--- config.mk ---
export PLATFORM = ihp-sg13g2
export DESIGN_NAME = bcd_to_decimal_dec
export DESIGN_NICKNAME = d
export VERILOG_FILES = /design/src/rtl/bcd_to_decimal_dec.sv
export SDC_FILE = /design/constraint.sdc
export NUM_CORES = 1
export LEC_CHECK = 0
export CAP_MARGIN = 15
export CORE_MARGIN = 25
export CORE_UTILIZATION = 60
export DETAILED_ROUTE_END_ITERATION = 6
export DONT_BUFFER_PORTS = 1
export GPL_TIMING_DRIVEN = 0
export PLACE_DENSITY = 0.86
export RECOVER_POWER = 25
export SYNTH_ARGS = -nofsm -noshare
export SYNTH_HDL_FRONTEND = slang
export SYNTH_SLANG_ARGS = --single-unit
export TNS_END_PERCENT = 30
--- constraint.sdc ---
create_clock -name clk -period 3 [get_ports clk]
set_clock_uncertainty 0.15 [all_clocks]
set_input_delay 0.15 -clock clk [delete_from_list [all_inputs] [get_ports clk]]
set_output_delay 0.15 -clock clk [all_outputs]
set_load 0.03 [all_outputs]
--- src/rtl/bcd_to_decimal_dec.sv ---
// Streaming BCD digit to one-hot decimal decoder behind a 2-entry registered skid buffer.
// Codes 10-15 are forwarded as error entries and counted in a saturating status counter.
module bcd_to_decimal_dec #(
  parameter int unsigned ERR_CNT_W = 8
) (
  input  logic                 clk,
  input  logic                 rst_n,
  input  logic [3:0]           bcd_in,
  input  logic                 in_valid,
  output logic                 in_ready,
  output logic [9:0]           dec_out,
  output logic                 out_err,
  output logic                 out_valid,
  input  logic                 out_ready,
  output logic [ERR_CNT_W-1:0] err_count,
  input  logic                 clr_err
);

  typedef struct packed {
    logic       err;
    logic [9:0] dec;
  } entry_t;

  entry_t                 new_entry;
  entry_t                 head_q, head_d;
  entry_t                 tail_q, tail_d;
  logic [1:0]             occ_q, occ_d;
  logic                   rdy_q;
  logic [ERR_CNT_W-1:0]   cnt_q, cnt_d;
  logic                   accept;
  logic                   pop;

  always_comb begin
    new_entry = '0;
    if (bcd_in <= 4'd9) begin
      new_entry.dec = 10'b1 << bcd_in;
    end else begin
      new_entry.err = 1'b1;
    end
  end

  assign accept = in_valid && rdy_q;
  assign pop    = (occ_q != 2'd0) && out_ready;

  // Head always holds the oldest entry; vacated slots are zeroed so an empty
  // buffer presents all-zero outputs without extra gating.
  always_comb begin
    head_d = head_q;
    tail_d = tail_q;
    occ_d  = occ_q;
    case ({accept, pop})
      2'b10: begin
        if (occ_q == 2'd0) begin
          head_d = new_entry;
        end else begin
          tail_d = new_entry;
        end
        occ_d = occ_q + 2'd1;
      end
      2'b01: begin
        head_d = tail_q;
        tail_d = '0;
        occ_d  = occ_q - 2'd1;
      end
      2'b11: begin
        if (occ_q == 2'd1) begin
          head_d = new_entry;
        end else begin
          head_d = tail_q;
          tail_d = new_entry;
        end
      end
      default: ;
    endcase
  end

  always_comb begin
    cnt_d = cnt_q;
    if (clr_err) begin
      cnt_d = '0;
    end else if (accept && new_entry.err && (cnt_q != {ERR_CNT_W{1'b1}})) begin
      cnt_d = cnt_q + ERR_CNT_W'(1);
    end
  end

  // in_ready is registered from next occupancy so it never follows out_ready
  // combinationally, and stays low for the first cycle after reset release.
  always_ff @(posedge clk or negedge rst_n) begin
    if (!rst_n) begin
      head_q <= '0;
      tail_q <= '0;
      occ_q  <= 2'd0;
      rdy_q  <= 1'b0;
      cnt_q  <= '0;
    end else begin
      head_q <= head_d;
      tail_q <= tail_d;
      occ_q  <= occ_d;
      rdy_q  <= (occ_d < 2'd2);
      cnt_q  <= cnt_d;
    end
  end

  assign in_ready  = rdy_q;
  assign out_valid = (occ_q != 2'd0);
  assign dec_out   = head_q.dec;
  assign out_err   = head_q.err;
  assign err_count = cnt_q;

endmodule

==> impl_metrics.py, run 1 <==
metrics = {
    "yosys": {
        "synthFlopType": "dfrbpq_1",
        "synthCells": 205,
        "yosys_warnings": 1,
        "seq_area_frac_synth_pct": 48.2,
        "synth_common_cells": "dfrbpq_1 (33), inv_1 (21), o21ai_1 (16)",
        "synthTopCellsByArea": "dfrbpq_1 (48%), mux2_1 (5.9%), o21ai_1 (4.3%)",
        "yosysMostFrequentCell": "dfrbpq_1",
        "synth_top_cell_area_share_pct": 48.2,
        "netlist_area_um2": 3350,
        "ys_ff_latch": 33,
        "syn-num-nets": 214,
        "yosysUniqueCellTypes": 29,
        "avgSynthCellArea_um2": 16.4,
        "synth_top_area_cell": "dfrbpq_1",
    },
    "finish": {
        "area_delta_synth_final_pct": 10.7,
        "drive_above_1_share_pct": 11.2,
        "diodes": 0,
        "fillers": 253,
        "layout.nets": 245,
        "seq_area_um2": 1620,
        "multi_input_area_um2": 1440,
        "final_util_pct": 70.0,
        "finalNonFillerCells": 241,
        "final_area_um2": 3710,
    },
    "die": {
        "core_um2": 5310,
        "rows": 19,
        "ios": 30,
        "chipHeight_um": 125,
        "initial_utilization_pct": 63.2,
        "tapCellCount": 0,
        "die-area_um2": 15600,
        "fp.dieW_um": 125,
    },
    "timing": {
        "worst_pin_slew_ps": 364,
        "post-route-min-period_ps": 1630,
        "drv_fanout": 0,
        "fmax_mhz": 612,
        "fin_ws_ps": 1370,
        "slew_headroom_pct": 85.5,
        "post-route-period-util_pct": 54.5,
        "slew_viol_final": 0,
        "finalHoldViolations": 0,
        "fin_setup_tns_ps": 0,
        "hold_slack_ps": 12.9,
        "rsz0062_at_grt": "false",
        "setup_viol": 0,
    },
    "grt": {
        "first_global_vias": 1569,
        "grt_antenna_before_repair": 0,
        "overflow": 0,
        "grt_pass1_wl_um": 9760,
        "grt_max_degree": 34,
        "grt_usage_pct": 5.48,
    },
    "placed_design": {
        "port_buffers": 0,
        "place_area_um2": 3430,
        "placedCellCount": 215,
        "place_congestion": 0.505,
        "dpl_worst_slack_ps": 1460,
        "dp_hpwl_um": 4670,
    },
    "power_and_ir_drop": {
        "total_power_mw": 1.45,
        "ir_drop_uv": 2490,
        "power.density_nw_per_um2": 389,
        "power.leakage_nw": 120,
    },
    "clock_tree": {
        "clkTransAtPathRegs_ps": 40,
        "clock_sinks": 33,
        "clk_latency_ps": 210,
        "cts_tree": "built",
        "numCtsBuffers": 9,
        "cts_max_level": 3,
        "clockBufferDepth": 2,
        "cts-root-buf": "buf_4",
    },
    "worst_setup_path": {
        "crit_required_ps": 2950,
        "cp-end-kind": "flop",
        "critPathArrivalTime_ps": 1590,
        "path_common_cell": "buf_8",
        "r2r-end": "out_err",
        "crit_path_max_incr_delay_ps": 360,
        "r2r_slack_ps": 1420,
        "cp_num_buf_inv": 4,
        "rr_startpoint": "occ_q[1]",
        "worstRegToRegCells": 7,
        "critical_path_class": "in2reg",
        "worstSetupStartpointType": "input pin",
        "cp_max_fo": 8,
        "cp_slowest_cell": "dlygate4sd3_1",
        "path_delay_family": "buffers and inverters",
        "crit_chain": "dlygate4sd3_1, buf_8, buf_1, o21ai_1, or2_1, buf_8, nor4_2, mux2_1",
    },
    "routing": {
        "wl_metal2_um": 3040,
        "drc": 0,
        "drtIter0Drc": 157,
        "post_drt_wl_per_cell_um": 25.3,
        "wl_um": 6090,
        "postRouteAntennaNets": 0,
        "dr.pass1.iters": 4,
        "vias_per_cell": 6.63,
        "vias": 1598,
        "dr_wl_metal3_um": 2700,
        "wl_metal4_um": 350,
    },
    "status": {
        "status": "finished clean",
    },
    "run": {
        "drv_cap": 0,
    },
    "hold_path": {
        "min_path_cells": 3,
        "hp-start": "bcd_in[0]",
        "hp-class": "in2reg",
        "min_to": "tail_q[7]",
    },
}
[final cells by class]
cell class                      count  share of cell area, %
Inverter                           21                   3.08
Timing Repair Buffer               20                   5.13
Sequential cell                    33                   43.5
Clock buffer                        9                   3.52
Clock inverter                      7                   1.03
Multi-Input combinational cell    137                   38.7
Buffer                             14                   5.03
[repair_timing]
action                                 in CTS  in global routing
hold buffers                                5                  0
resized for setup                           0                  0
endpoints found under the hold margin      44                  0
setup buffers                               0                  0
[kinds of logic after synthesis]
family	count (synthesis)	share of synthesized area (%)
buffers and inverters	35	8.98
XOR/XNOR	1	0.433
multiplexers	11	5.95
AND/OR/NAND/NOR	84	24.3
AO/OA/AOI/OAI	41	12.2
flip-flops	33	48.2
[registers in the layout, indices dropped and copies added, names as in the netlist]
name	count
tail_q	11
out_err	1
dec_out	10
occ_q	2
err_count	8
in_ready	1
[how the worst max path moves through the flow]
stage / from / endpoint / slack (ps) / depth (start not counted)
after CTS: bcd_in[1] / err_count[3] / 1390 / 8
after detailed placement: occ_q[1] / out_err / 1460 / 7
after floorplan: in_ready / tail_q[2] / 1780 / 5
after global placement: in_ready / tail_q[1] / 1650 / 5
final: bcd_in[1] / err_count[3] / 1370 / 8
after global routing: bcd_in[1] / err_count[3] / 1300 / 8
[report_power, final]
| group | switching [mW] | internal [mW] |
|---|---|---|
| Clock | 0.102 | 0.117 |
| Combinational | 0.191 | 0.154 |
| Sequential | 0.122 | 0.759 |
| Total | 0.415 | 1.03 |
[cell usage in the layout (no fill, tap or decap), types with 3 or more instances in the layout]
| master | netlist | final |
|---|---|---|
| buf_8 | 4 | 4 |
| buf_1 | 5 | 20 |
| a21oi_1 | 11 | 11 |
| nand2b_1 | 9 | 9 |
| a221oi_1 | 3 | 3 |
| o21ai_1 | 16 | 16 |
| nand3_1 | 11 | 11 |
| or2_1 | 3 | 3 |
| nor3_2 | 3 | 3 |
| nor3_1 | 8 | 8 |
| mux2_1 | 11 | 11 |
| dlygate4sd3_1 | 0 | 5 |
| buf_4 | 2 | 11 |
| a22oi_1 | 11 | 11 |
| dfrbpq_1 | 33 | 33 |
| inv_1 | 21 | 28 |
| nand4_1 | 4 | 4 |
| buf_2 | 3 | 3 |
| and2_1 | 5 | 5 |
| nor4_1 | 4 | 4 |
| nor2_1 | 10 | 10 |
| nand2_1 | 10 | 10 |
| nor2b_1 | 8 | 8 |
[metal layers]
metal,vias to the layer above,share of wire [%],track usage (%)
Metal1,801,-,-
Metal2,728,50,13.9
Metal3,69,44,8.61
Metal4,0,5.7,0
Metal5,-,0,0
[worst reg2reg max path: stages (launching register included)]
cell and delay (ps):
dfrbpq_1 230, nor2_1 220, mux2_1 220, buf_2 90
buf_1 130, buf_4 110, buf_1 140, a221oi_1 160
No activity file was read; power rests on OpenSTA's default activity.
==> run 2, diff against run 1 <==
Settings changed: ABC_AREA from default to 1, CORE_UTILIZATION 60 to 55, PLACE_DENSITY 0.86 to 0.83.
Clock period 3 ns to 1.41 ns, I/O delays scaled along.
==> run 2 against run 1 <==
The flow now finishes with violations (negative setup slack). Routed wire length rose by 4.7%. Clock-buffer cell count stayed put. Global-route usage shrank 0.057 points. First-iteration DRC count fell by 50%. Critical path type is now reg2reg. Cell count is 17% higher. Sequential share of layout area is 0.57 points lower. Area after synthesis is 5.4% lower. Clock power is 120% higher. Cell area increased by 2.0%. Core utilization is essentially flat.
==> impl_metrics.py, run 2 <==
metrics = {
    "status": {
        "status": "complete, but fails checks",
        "violations": "negative setup slack",
    },
    "power_and_ir_drop": {
        "power_switching_mw": 0.925,
        "ir_drop_uv": 10700,
        "intPower_mw": 2.21,
        "power_frac_seq_pct": 57.7,
        "power.density_nw_per_um2": 828,
        "power.leakage_nw": 124,
        "p_comb_share_pct": 26.9,
        "switching_share_pct": 29.5,
        "p_clk_share_pct": 15.4,
    },
    "die": {
        "initial_utilization_pct": 58.6,
        "core_um2": 5410,
        "chipHeight_um": 126,
        "ios": 30,
        "fp.dieW_um": 126,
        "rows": 19,
        "tapCellCount": 0,
        "die-area_um2": 15900,
    },
    "routing": {
        "drc": 0,
        "wl_metal2_um": 3390,
        "drtIter0Drc": 79,
        "dr.max_layer_used": "Metal4",
        "vias": 1663,
        "dr_wl_metal3_um": 2620,
        "wl_um": 6380,
        "post_drt_wl_per_cell_um": 22.6,
        "wl_metal4_um": 363,
        "vias_per_cell": 5.90,
        "postRouteAntennaNets": 0,
        "dr.pass1.iters": 4,
    },
    "placed_design": {
        "port_buffers": 0,
        "placedCellCount": 238,
        "dp_hpwl_um": 3880,
        "place_congestion": 0.485,
    },
    "clock_tree": {
        "numCtsBuffers": 9,
        "clockBufferDepth": 2,
        "clock_sinks": 33,
        "cts_max_level": 3,
        "cts-root-buf": "buf_4",
        "clkTransAtPathRegs_ps": 40,
        "cts_tree": "built",
        "clk_latency_ps": 220,
    },
    "hold_path": {
        "hp-class": "in2reg",
        "min_path_cells": 4,
    },
    "yosys": {
        "syn-num-nets": 239,
        "yosysMostFrequentCell": "nand2_1",
        "yosys_warnings": 1,
        "synthCells": 230,
        "yosysUniqueCellTypes": 23,
        "synth_top_cell_area_share_pct": 50.9,
        "avgSynthCellArea_um2": 13.8,
        "synth_common_cells": "nand2_1 (51), inv_1 (38), dfrbpq_1 (33)",
        "netlist_area_um2": 3170,
        "synthFlopType": "dfrbpq_1",
        "synthTopCellsByArea": "dfrbpq_1 (51%), nand2_1 (12%), nand3_1 (7.7%)",
        "seq_area_frac_synth_pct": 50.9,
        "synth_top_area_cell": "dfrbpq_1",
        "ys_ff_latch": 33,
    },
    "finish": {
        "final_common_cell": "nand2_1",
        "largest_register_ffs": 11,
        "fillers": 249,
        "diodes": 0,
        "finalNonFillerCells": 282,
        "final_cell_mix": "nand2_1 (49), inv_1 (41), nand3_1 (27), dfrbpq_1 (27), buf_1 (26)",
        "seq_area_um2": 1630,
        "drive_above_1_share_pct": 14.2,
        "area_delta_synth_final_pct": 19.4,
        "regMostFlops": "tail_q",
        "multi_input_area_um2": 1280,
        "layout.nets": 286,
    },
    "timing": {
        "fin_ws_ps": -11.9,
        "setup_viol": 1,
        "fmax_mhz": 703,
        "worst_pin_slew_ps": 244,
        "post-route-period-util_pct": 101,
        "rsz0062_at_grt": "true",
        "slew_headroom_pct": 90.3,
        "post-route-min-period_ps": 1420,
        "fin_setup_tns_ps": -11.9,
        "drv_fanout": 0,
        "finalHoldViolations": 0,
        "slew_viol_final": 0,
    },
    "run": {
        "drv_cap": 0,
    },
    "grt": {
        "grt_antenna_before_repair": 0,
        "grt_pass1_wl_um": 9340,
        "grt_usage_pct": 5.42,
        "first_global_vias": 1517,
        "grt_max_degree": 34,
        "overflow": 0,
    },
    "worst_setup_path": {
        "crit_required_ps": 1370,
        "critical_path_class": "reg2reg",
        "cp_max_fo": 6,
        "cp-end-kind": "flop",
        "worstSetupStartpointType": "flop",
        "worstRegToRegCells": 11,
        "critPathArrivalTime_ps": 1380,
    },
}
[run 2: changes by cell type in the layout (fill, tap and decap cells not counted), sizes merged, moves of 7 or more]
cell | before | now
nand2 | 10 | 55
inv | 28 | 46
nand3 | 11 | 27
nor2 | 10 | 24
mux2 | 11 | 0
a22oi | 11 | 1
nand2b | 9 | 1
nor2b | 8 | 1
[run 2: final cells by class]
cell class	count	share of cell area, %
Sequential cell	33	43.0
Timing Repair Buffer	38	10.9
Inverter	39	5.84
Clock inverter	7	1.01
Clock buffer	9	3.45
Multi-Input combinational cell	150	33.8
Buffer	6	2.01
[run 2: kinds of logic after synthesis]
family,Yosys count,synth area share [%]
AND/OR/NAND/NOR,119,30.5
XOR/XNOR,2,0.915
buffers and inverters,47,9.09
flip-flops,33,50.9
AO/OA/AOI/OAI,29,8.52
[run 2: power by group through the flow]
stage / combinational, mW / clock (mW) / sequential (mW)
2_1_floorplan: 0.479 / 0 / 1.79
3_3_place_gp: 0.585 / 0 / 1.83
3_5_place_dp: 0.630 / 0 / 1.83
4_1_cts: 0.702 / 0.495 / 1.82
5_1_grt: 0.952 / 0.548 / 1.84
6_report: 0.845 / 0.483 / 1.81
[run 2: final timing paths]
path | start | to | slack (ps)
max | err_count[0] | err_count[4] | -10
min | bcd_in[2] | out_err | 70
max reg2reg | err_count[0] | err_count[4] | -10
min reg2reg | occ_q[0] | occ_q[0] | 150
max in group asynchronous | rst_n | dec_out[2] | 190
min in group asynchronous | rst_n | tail_q[3] | 350
[run 2: worst max-delay path, stage by stage, from the launching register on]
cell,delay [ps]
dfrbpq_2,260
nand3_1,160
nor3_2,160
buf_1,110
buf_1,70
buf_1,60
buf_1,70
buf_1,70
buf_1,60
nor3_1,40
nand2_1,50
nand2_1,40
[run 2: per-layer routing]
metal	vias up	global-route usage, %
Metal3	75	8.30
Metal2	733	13.9
Metal5	-	0
Metal1	855	-
Metal4	0	0.146
[run 2: timing repair]
| item | CTS | global route |
|---|---|---|
| setup buffers | 3 | 13 |
| resized for setup | 8 | 22 |
| endpoints found under the hold margin | 65 | 2 |
| pin swaps | 3 | 8 |
| hold buffers | 8 | 1 |
| endpoints found under the setup margin | 24 | 28 |
[run 2: stage by stage]
| stage | total power, mW | util, % | cell area [µm²] | setup WS [ps] | hold slack (ps) |
|---|---|---|---|---|---|
| detailed placement | 2.46 | 59.7 | 3230 | -142 | -16.9 |
| global placement | 2.41 | 58.6 | 3170 | -63.0 | -19.0 |
| finish | 3.14 | 70.0 | 3790 | -11.9 | 65.9 |
| CTS | 3.02 | 66.1 | 3580 | -6.24 | -61.7 |
| floorplan | 2.27 | - | 3170 | 138 | -26.8 |
| global route | 3.34 | 70.0 | 3790 | -115 | 44.4 |
==> run 3, diff against run 2 <==
Settings changed: ABC_AREA 1 to 0, CORE_UTILIZATION 55 to 56, PLACE_DENSITY 0.83 to 0.84.
==> run 3 against run 2 <==
The flow now finishes without violations. Global-route usage shrank 0.20 points. Critical path type unchanged. Setup slack improved by 69 ps. Die area rose by 2.3%. Combinational power decreased by 7.6%. Clock-buffer cell count stayed put. First-iteration DRC count increased by 53%.
==> impl_metrics.py, run 3 (synthesized netlist as in run 1, its figures left out) <==
metrics = {
    "timing": {
        "post-route-min-period_ps": 1350,
        "slew_viol_final": 0,
        "fin_ws_ps": 57.1,
        "post-route-period-util_pct": 95.9,
        "setup_viol": 0,
        "fmax_mhz": 739,
        "hold_slack_ps": 31.9,
        "rsz0062_at_grt": "true",
        "worst_pin_slew_ps": 375,
        "drv_fanout": 0,
        "finalHoldViolations": 0,
        "slew_headroom_pct": 85.0,
    },
    "grt": {
        "grtUsagemetal3_pct": 8.18,
        "grt.busiest_layer": "Metal2",
        "first_global_vias": 1498,
        "metal4_usage_pct": 0.116,
        "grt_antenna_before_repair": 0,
        "grt_usage_pct": 5.22,
        "grt_pass1_wl_um": 9170,
        "overflow": 0,
        "use_metal2_pct": 13.2,
        "grt_max_degree": 34,
    },
    "routing": {
        "drc": 0,
        "postRouteAntennaNets": 0,
        "vias": 1561,
        "post_drt_wl_per_cell_um": 25.6,
        "wl_um": 6320,
        "vias_per_cell": 6.32,
        "drtIter0Drc": 121,
        "dr.pass1.iters": 4,
    },
    "finish": {
        "area_delta_synth_final_pct": 13.5,
        "drive_above_1_share_pct": 15.0,
        "regMostFlops": "tail_q",
        "diodes": 0,
        "layout.nets": 251,
        "final_common_cell": "dfrbpq_1",
        "final_cell_mix": "dfrbpq_1 (31), inv_1 (28), buf_1 (18)",
        "final_area_um2": 3810,
        "largest_register_ffs": 11,
    },
    "hold_path": {
        "min_path_cells": 4,
        "hp-start": "in_valid",
        "min_to": "dec_out[8]",
        "hp-class": "in2reg",
    },
    "status": {
        "status": "finished clean",
    },
    "run": {
        "drv_cap": 0,
    },
    "placed_design": {
        "place_congestion": 0.498,
        "dpl_worst_slack_ps": -286,
        "place_area_um2": 3430,
        "dp_hpwl_um": 4400,
        "port_buffers": 0,
    },
    "die": {
        "core_um2": 5810,
        "ios": 30,
        "initial_utilization_pct": 57.8,
        "die-area_um2": 16200,
        "fp.dieW_um": 127,
        "chipHeight_um": 127,
        "rows": 20,
        "tapCellCount": 0,
    },
    "power_and_ir_drop": {
        "ir_drop_uv": 5350,
        "power.density_nw_per_um2": 824,
        "power.leakage_nw": 148,
    },
    "worst_setup_path": {
        "rr_startpoint": "in_ready",
        "worstRegToRegCells": 7,
        "crit_required_ps": 1360,
        "r2r-end": "tail_q[2]",
        "critPathArrivalTime_ps": 1300,
        "worstSetupStartpointType": "flop",
        "cp_max_fo": 8,
        "r2r_slack_ps": 60,
        "critical_path_class": "reg2reg",
        "cp-end-kind": "flop",
    },
    "clock_tree": {
        "cts-root-buf": "buf_4",
        "cts_max_level": 3,
        "numCtsBuffers": 9,
        "cts_tree": "built",
        "clkTransAtPathRegs_ps": 40,
        "clk_latency_ps": 220,
        "clock_sinks": 33,
        "clockBufferDepth": 2,
    },
}
-- run 3: cell count changes in the layout (fill, tap and decap cells not counted), moves of 6 or more --
| cell | change |
|---|---|
| o21ai_1 | -6 |
| mux2_1 | +11 |
| a22oi_1 | +10 |
| nor2b_1 | +7 |
| nand3_1 | -16 |
| nor2_1 | -13 |
| nand2b_1 | +8 |
| a21oi_1 | +6 |
| buf_1 | -8 |
| nand2_1 | -40 |
| inv_1 | -13 |
-- run 3: metal layers --
metal   wire length (µm)  part of all wire (%)  vias up
Metal1                 -                     -      815
Metal2              3450                    55      724
Metal3              2720                    43       22
Metal4               153                   2.4        0
Metal5                 0                     0        -
-- run 3: worst max path at each step --
stage	depth (start not counted)	end	startpoint	slack, ps
CTS	7	out_err	occ_q[1]	3
floorplan	5	tail_q[2]	in_ready	190
detailed placement	7	tail_q[2]	in_ready	-290
global route	7	out_err	occ_q[1]	-10
global placement	5	tail_q[7]	in_ready	30
finish	7	tail_q[2]	in_ready	60
-- run 3: worst max-delay path, cell delays in order, from the launching register on --
cell and delay (ps):
dfrbpq_2 240, nand2_2 110, buf_4 100, buf_2 120, a22oi_1 110, buf_2 120, buf_4 130, mux2_1 160
-- run 3: metrics by stage --
step	power, mW	util [%]	std cells	setup TNS, ps
2_1_floorplan	2.41	-	205	0
3_3_place_gp	2.56	57.8	205	0
3_5_place_dp	2.60	59.0	215	-3030
4_1_cts	3.14	64.4	240	0
5_1_grt	3.29	65.6	247	-12.9
6_report	3.14	65.6	247	0
-- run 3: final cells by class --
type                            count  area (µm²)
Inverter                           21         114
Multi-Input combinational cell    137        1440
Fill cell                         278        2000
Timing Repair Buffer               26         272
Clock inverter                      7        38.1
Sequential cell                    33        1620
Clock buffer                        9         131
Buffer                             14         189
-- run 3: what timing repair did --
item | CTS | global route
resized for setup | 6 | 4
endpoints found under the hold margin | 57 | 0
pin swaps | 2 | 1
setup endpoints to repair | 23 | 17
hold buffers | 7 | 0
setup buffers | 2 | 1
-- run 3: where the power goes --
part / switching, mW / internal, mW / total (mW)
logic: 0.418 / 0.362 / 0.781
clock network: 0.225 / 0.248 / 0.474
registers: 0.264 / 1.62 / 1.88
total: 0.908 / 2.23 / 3.14
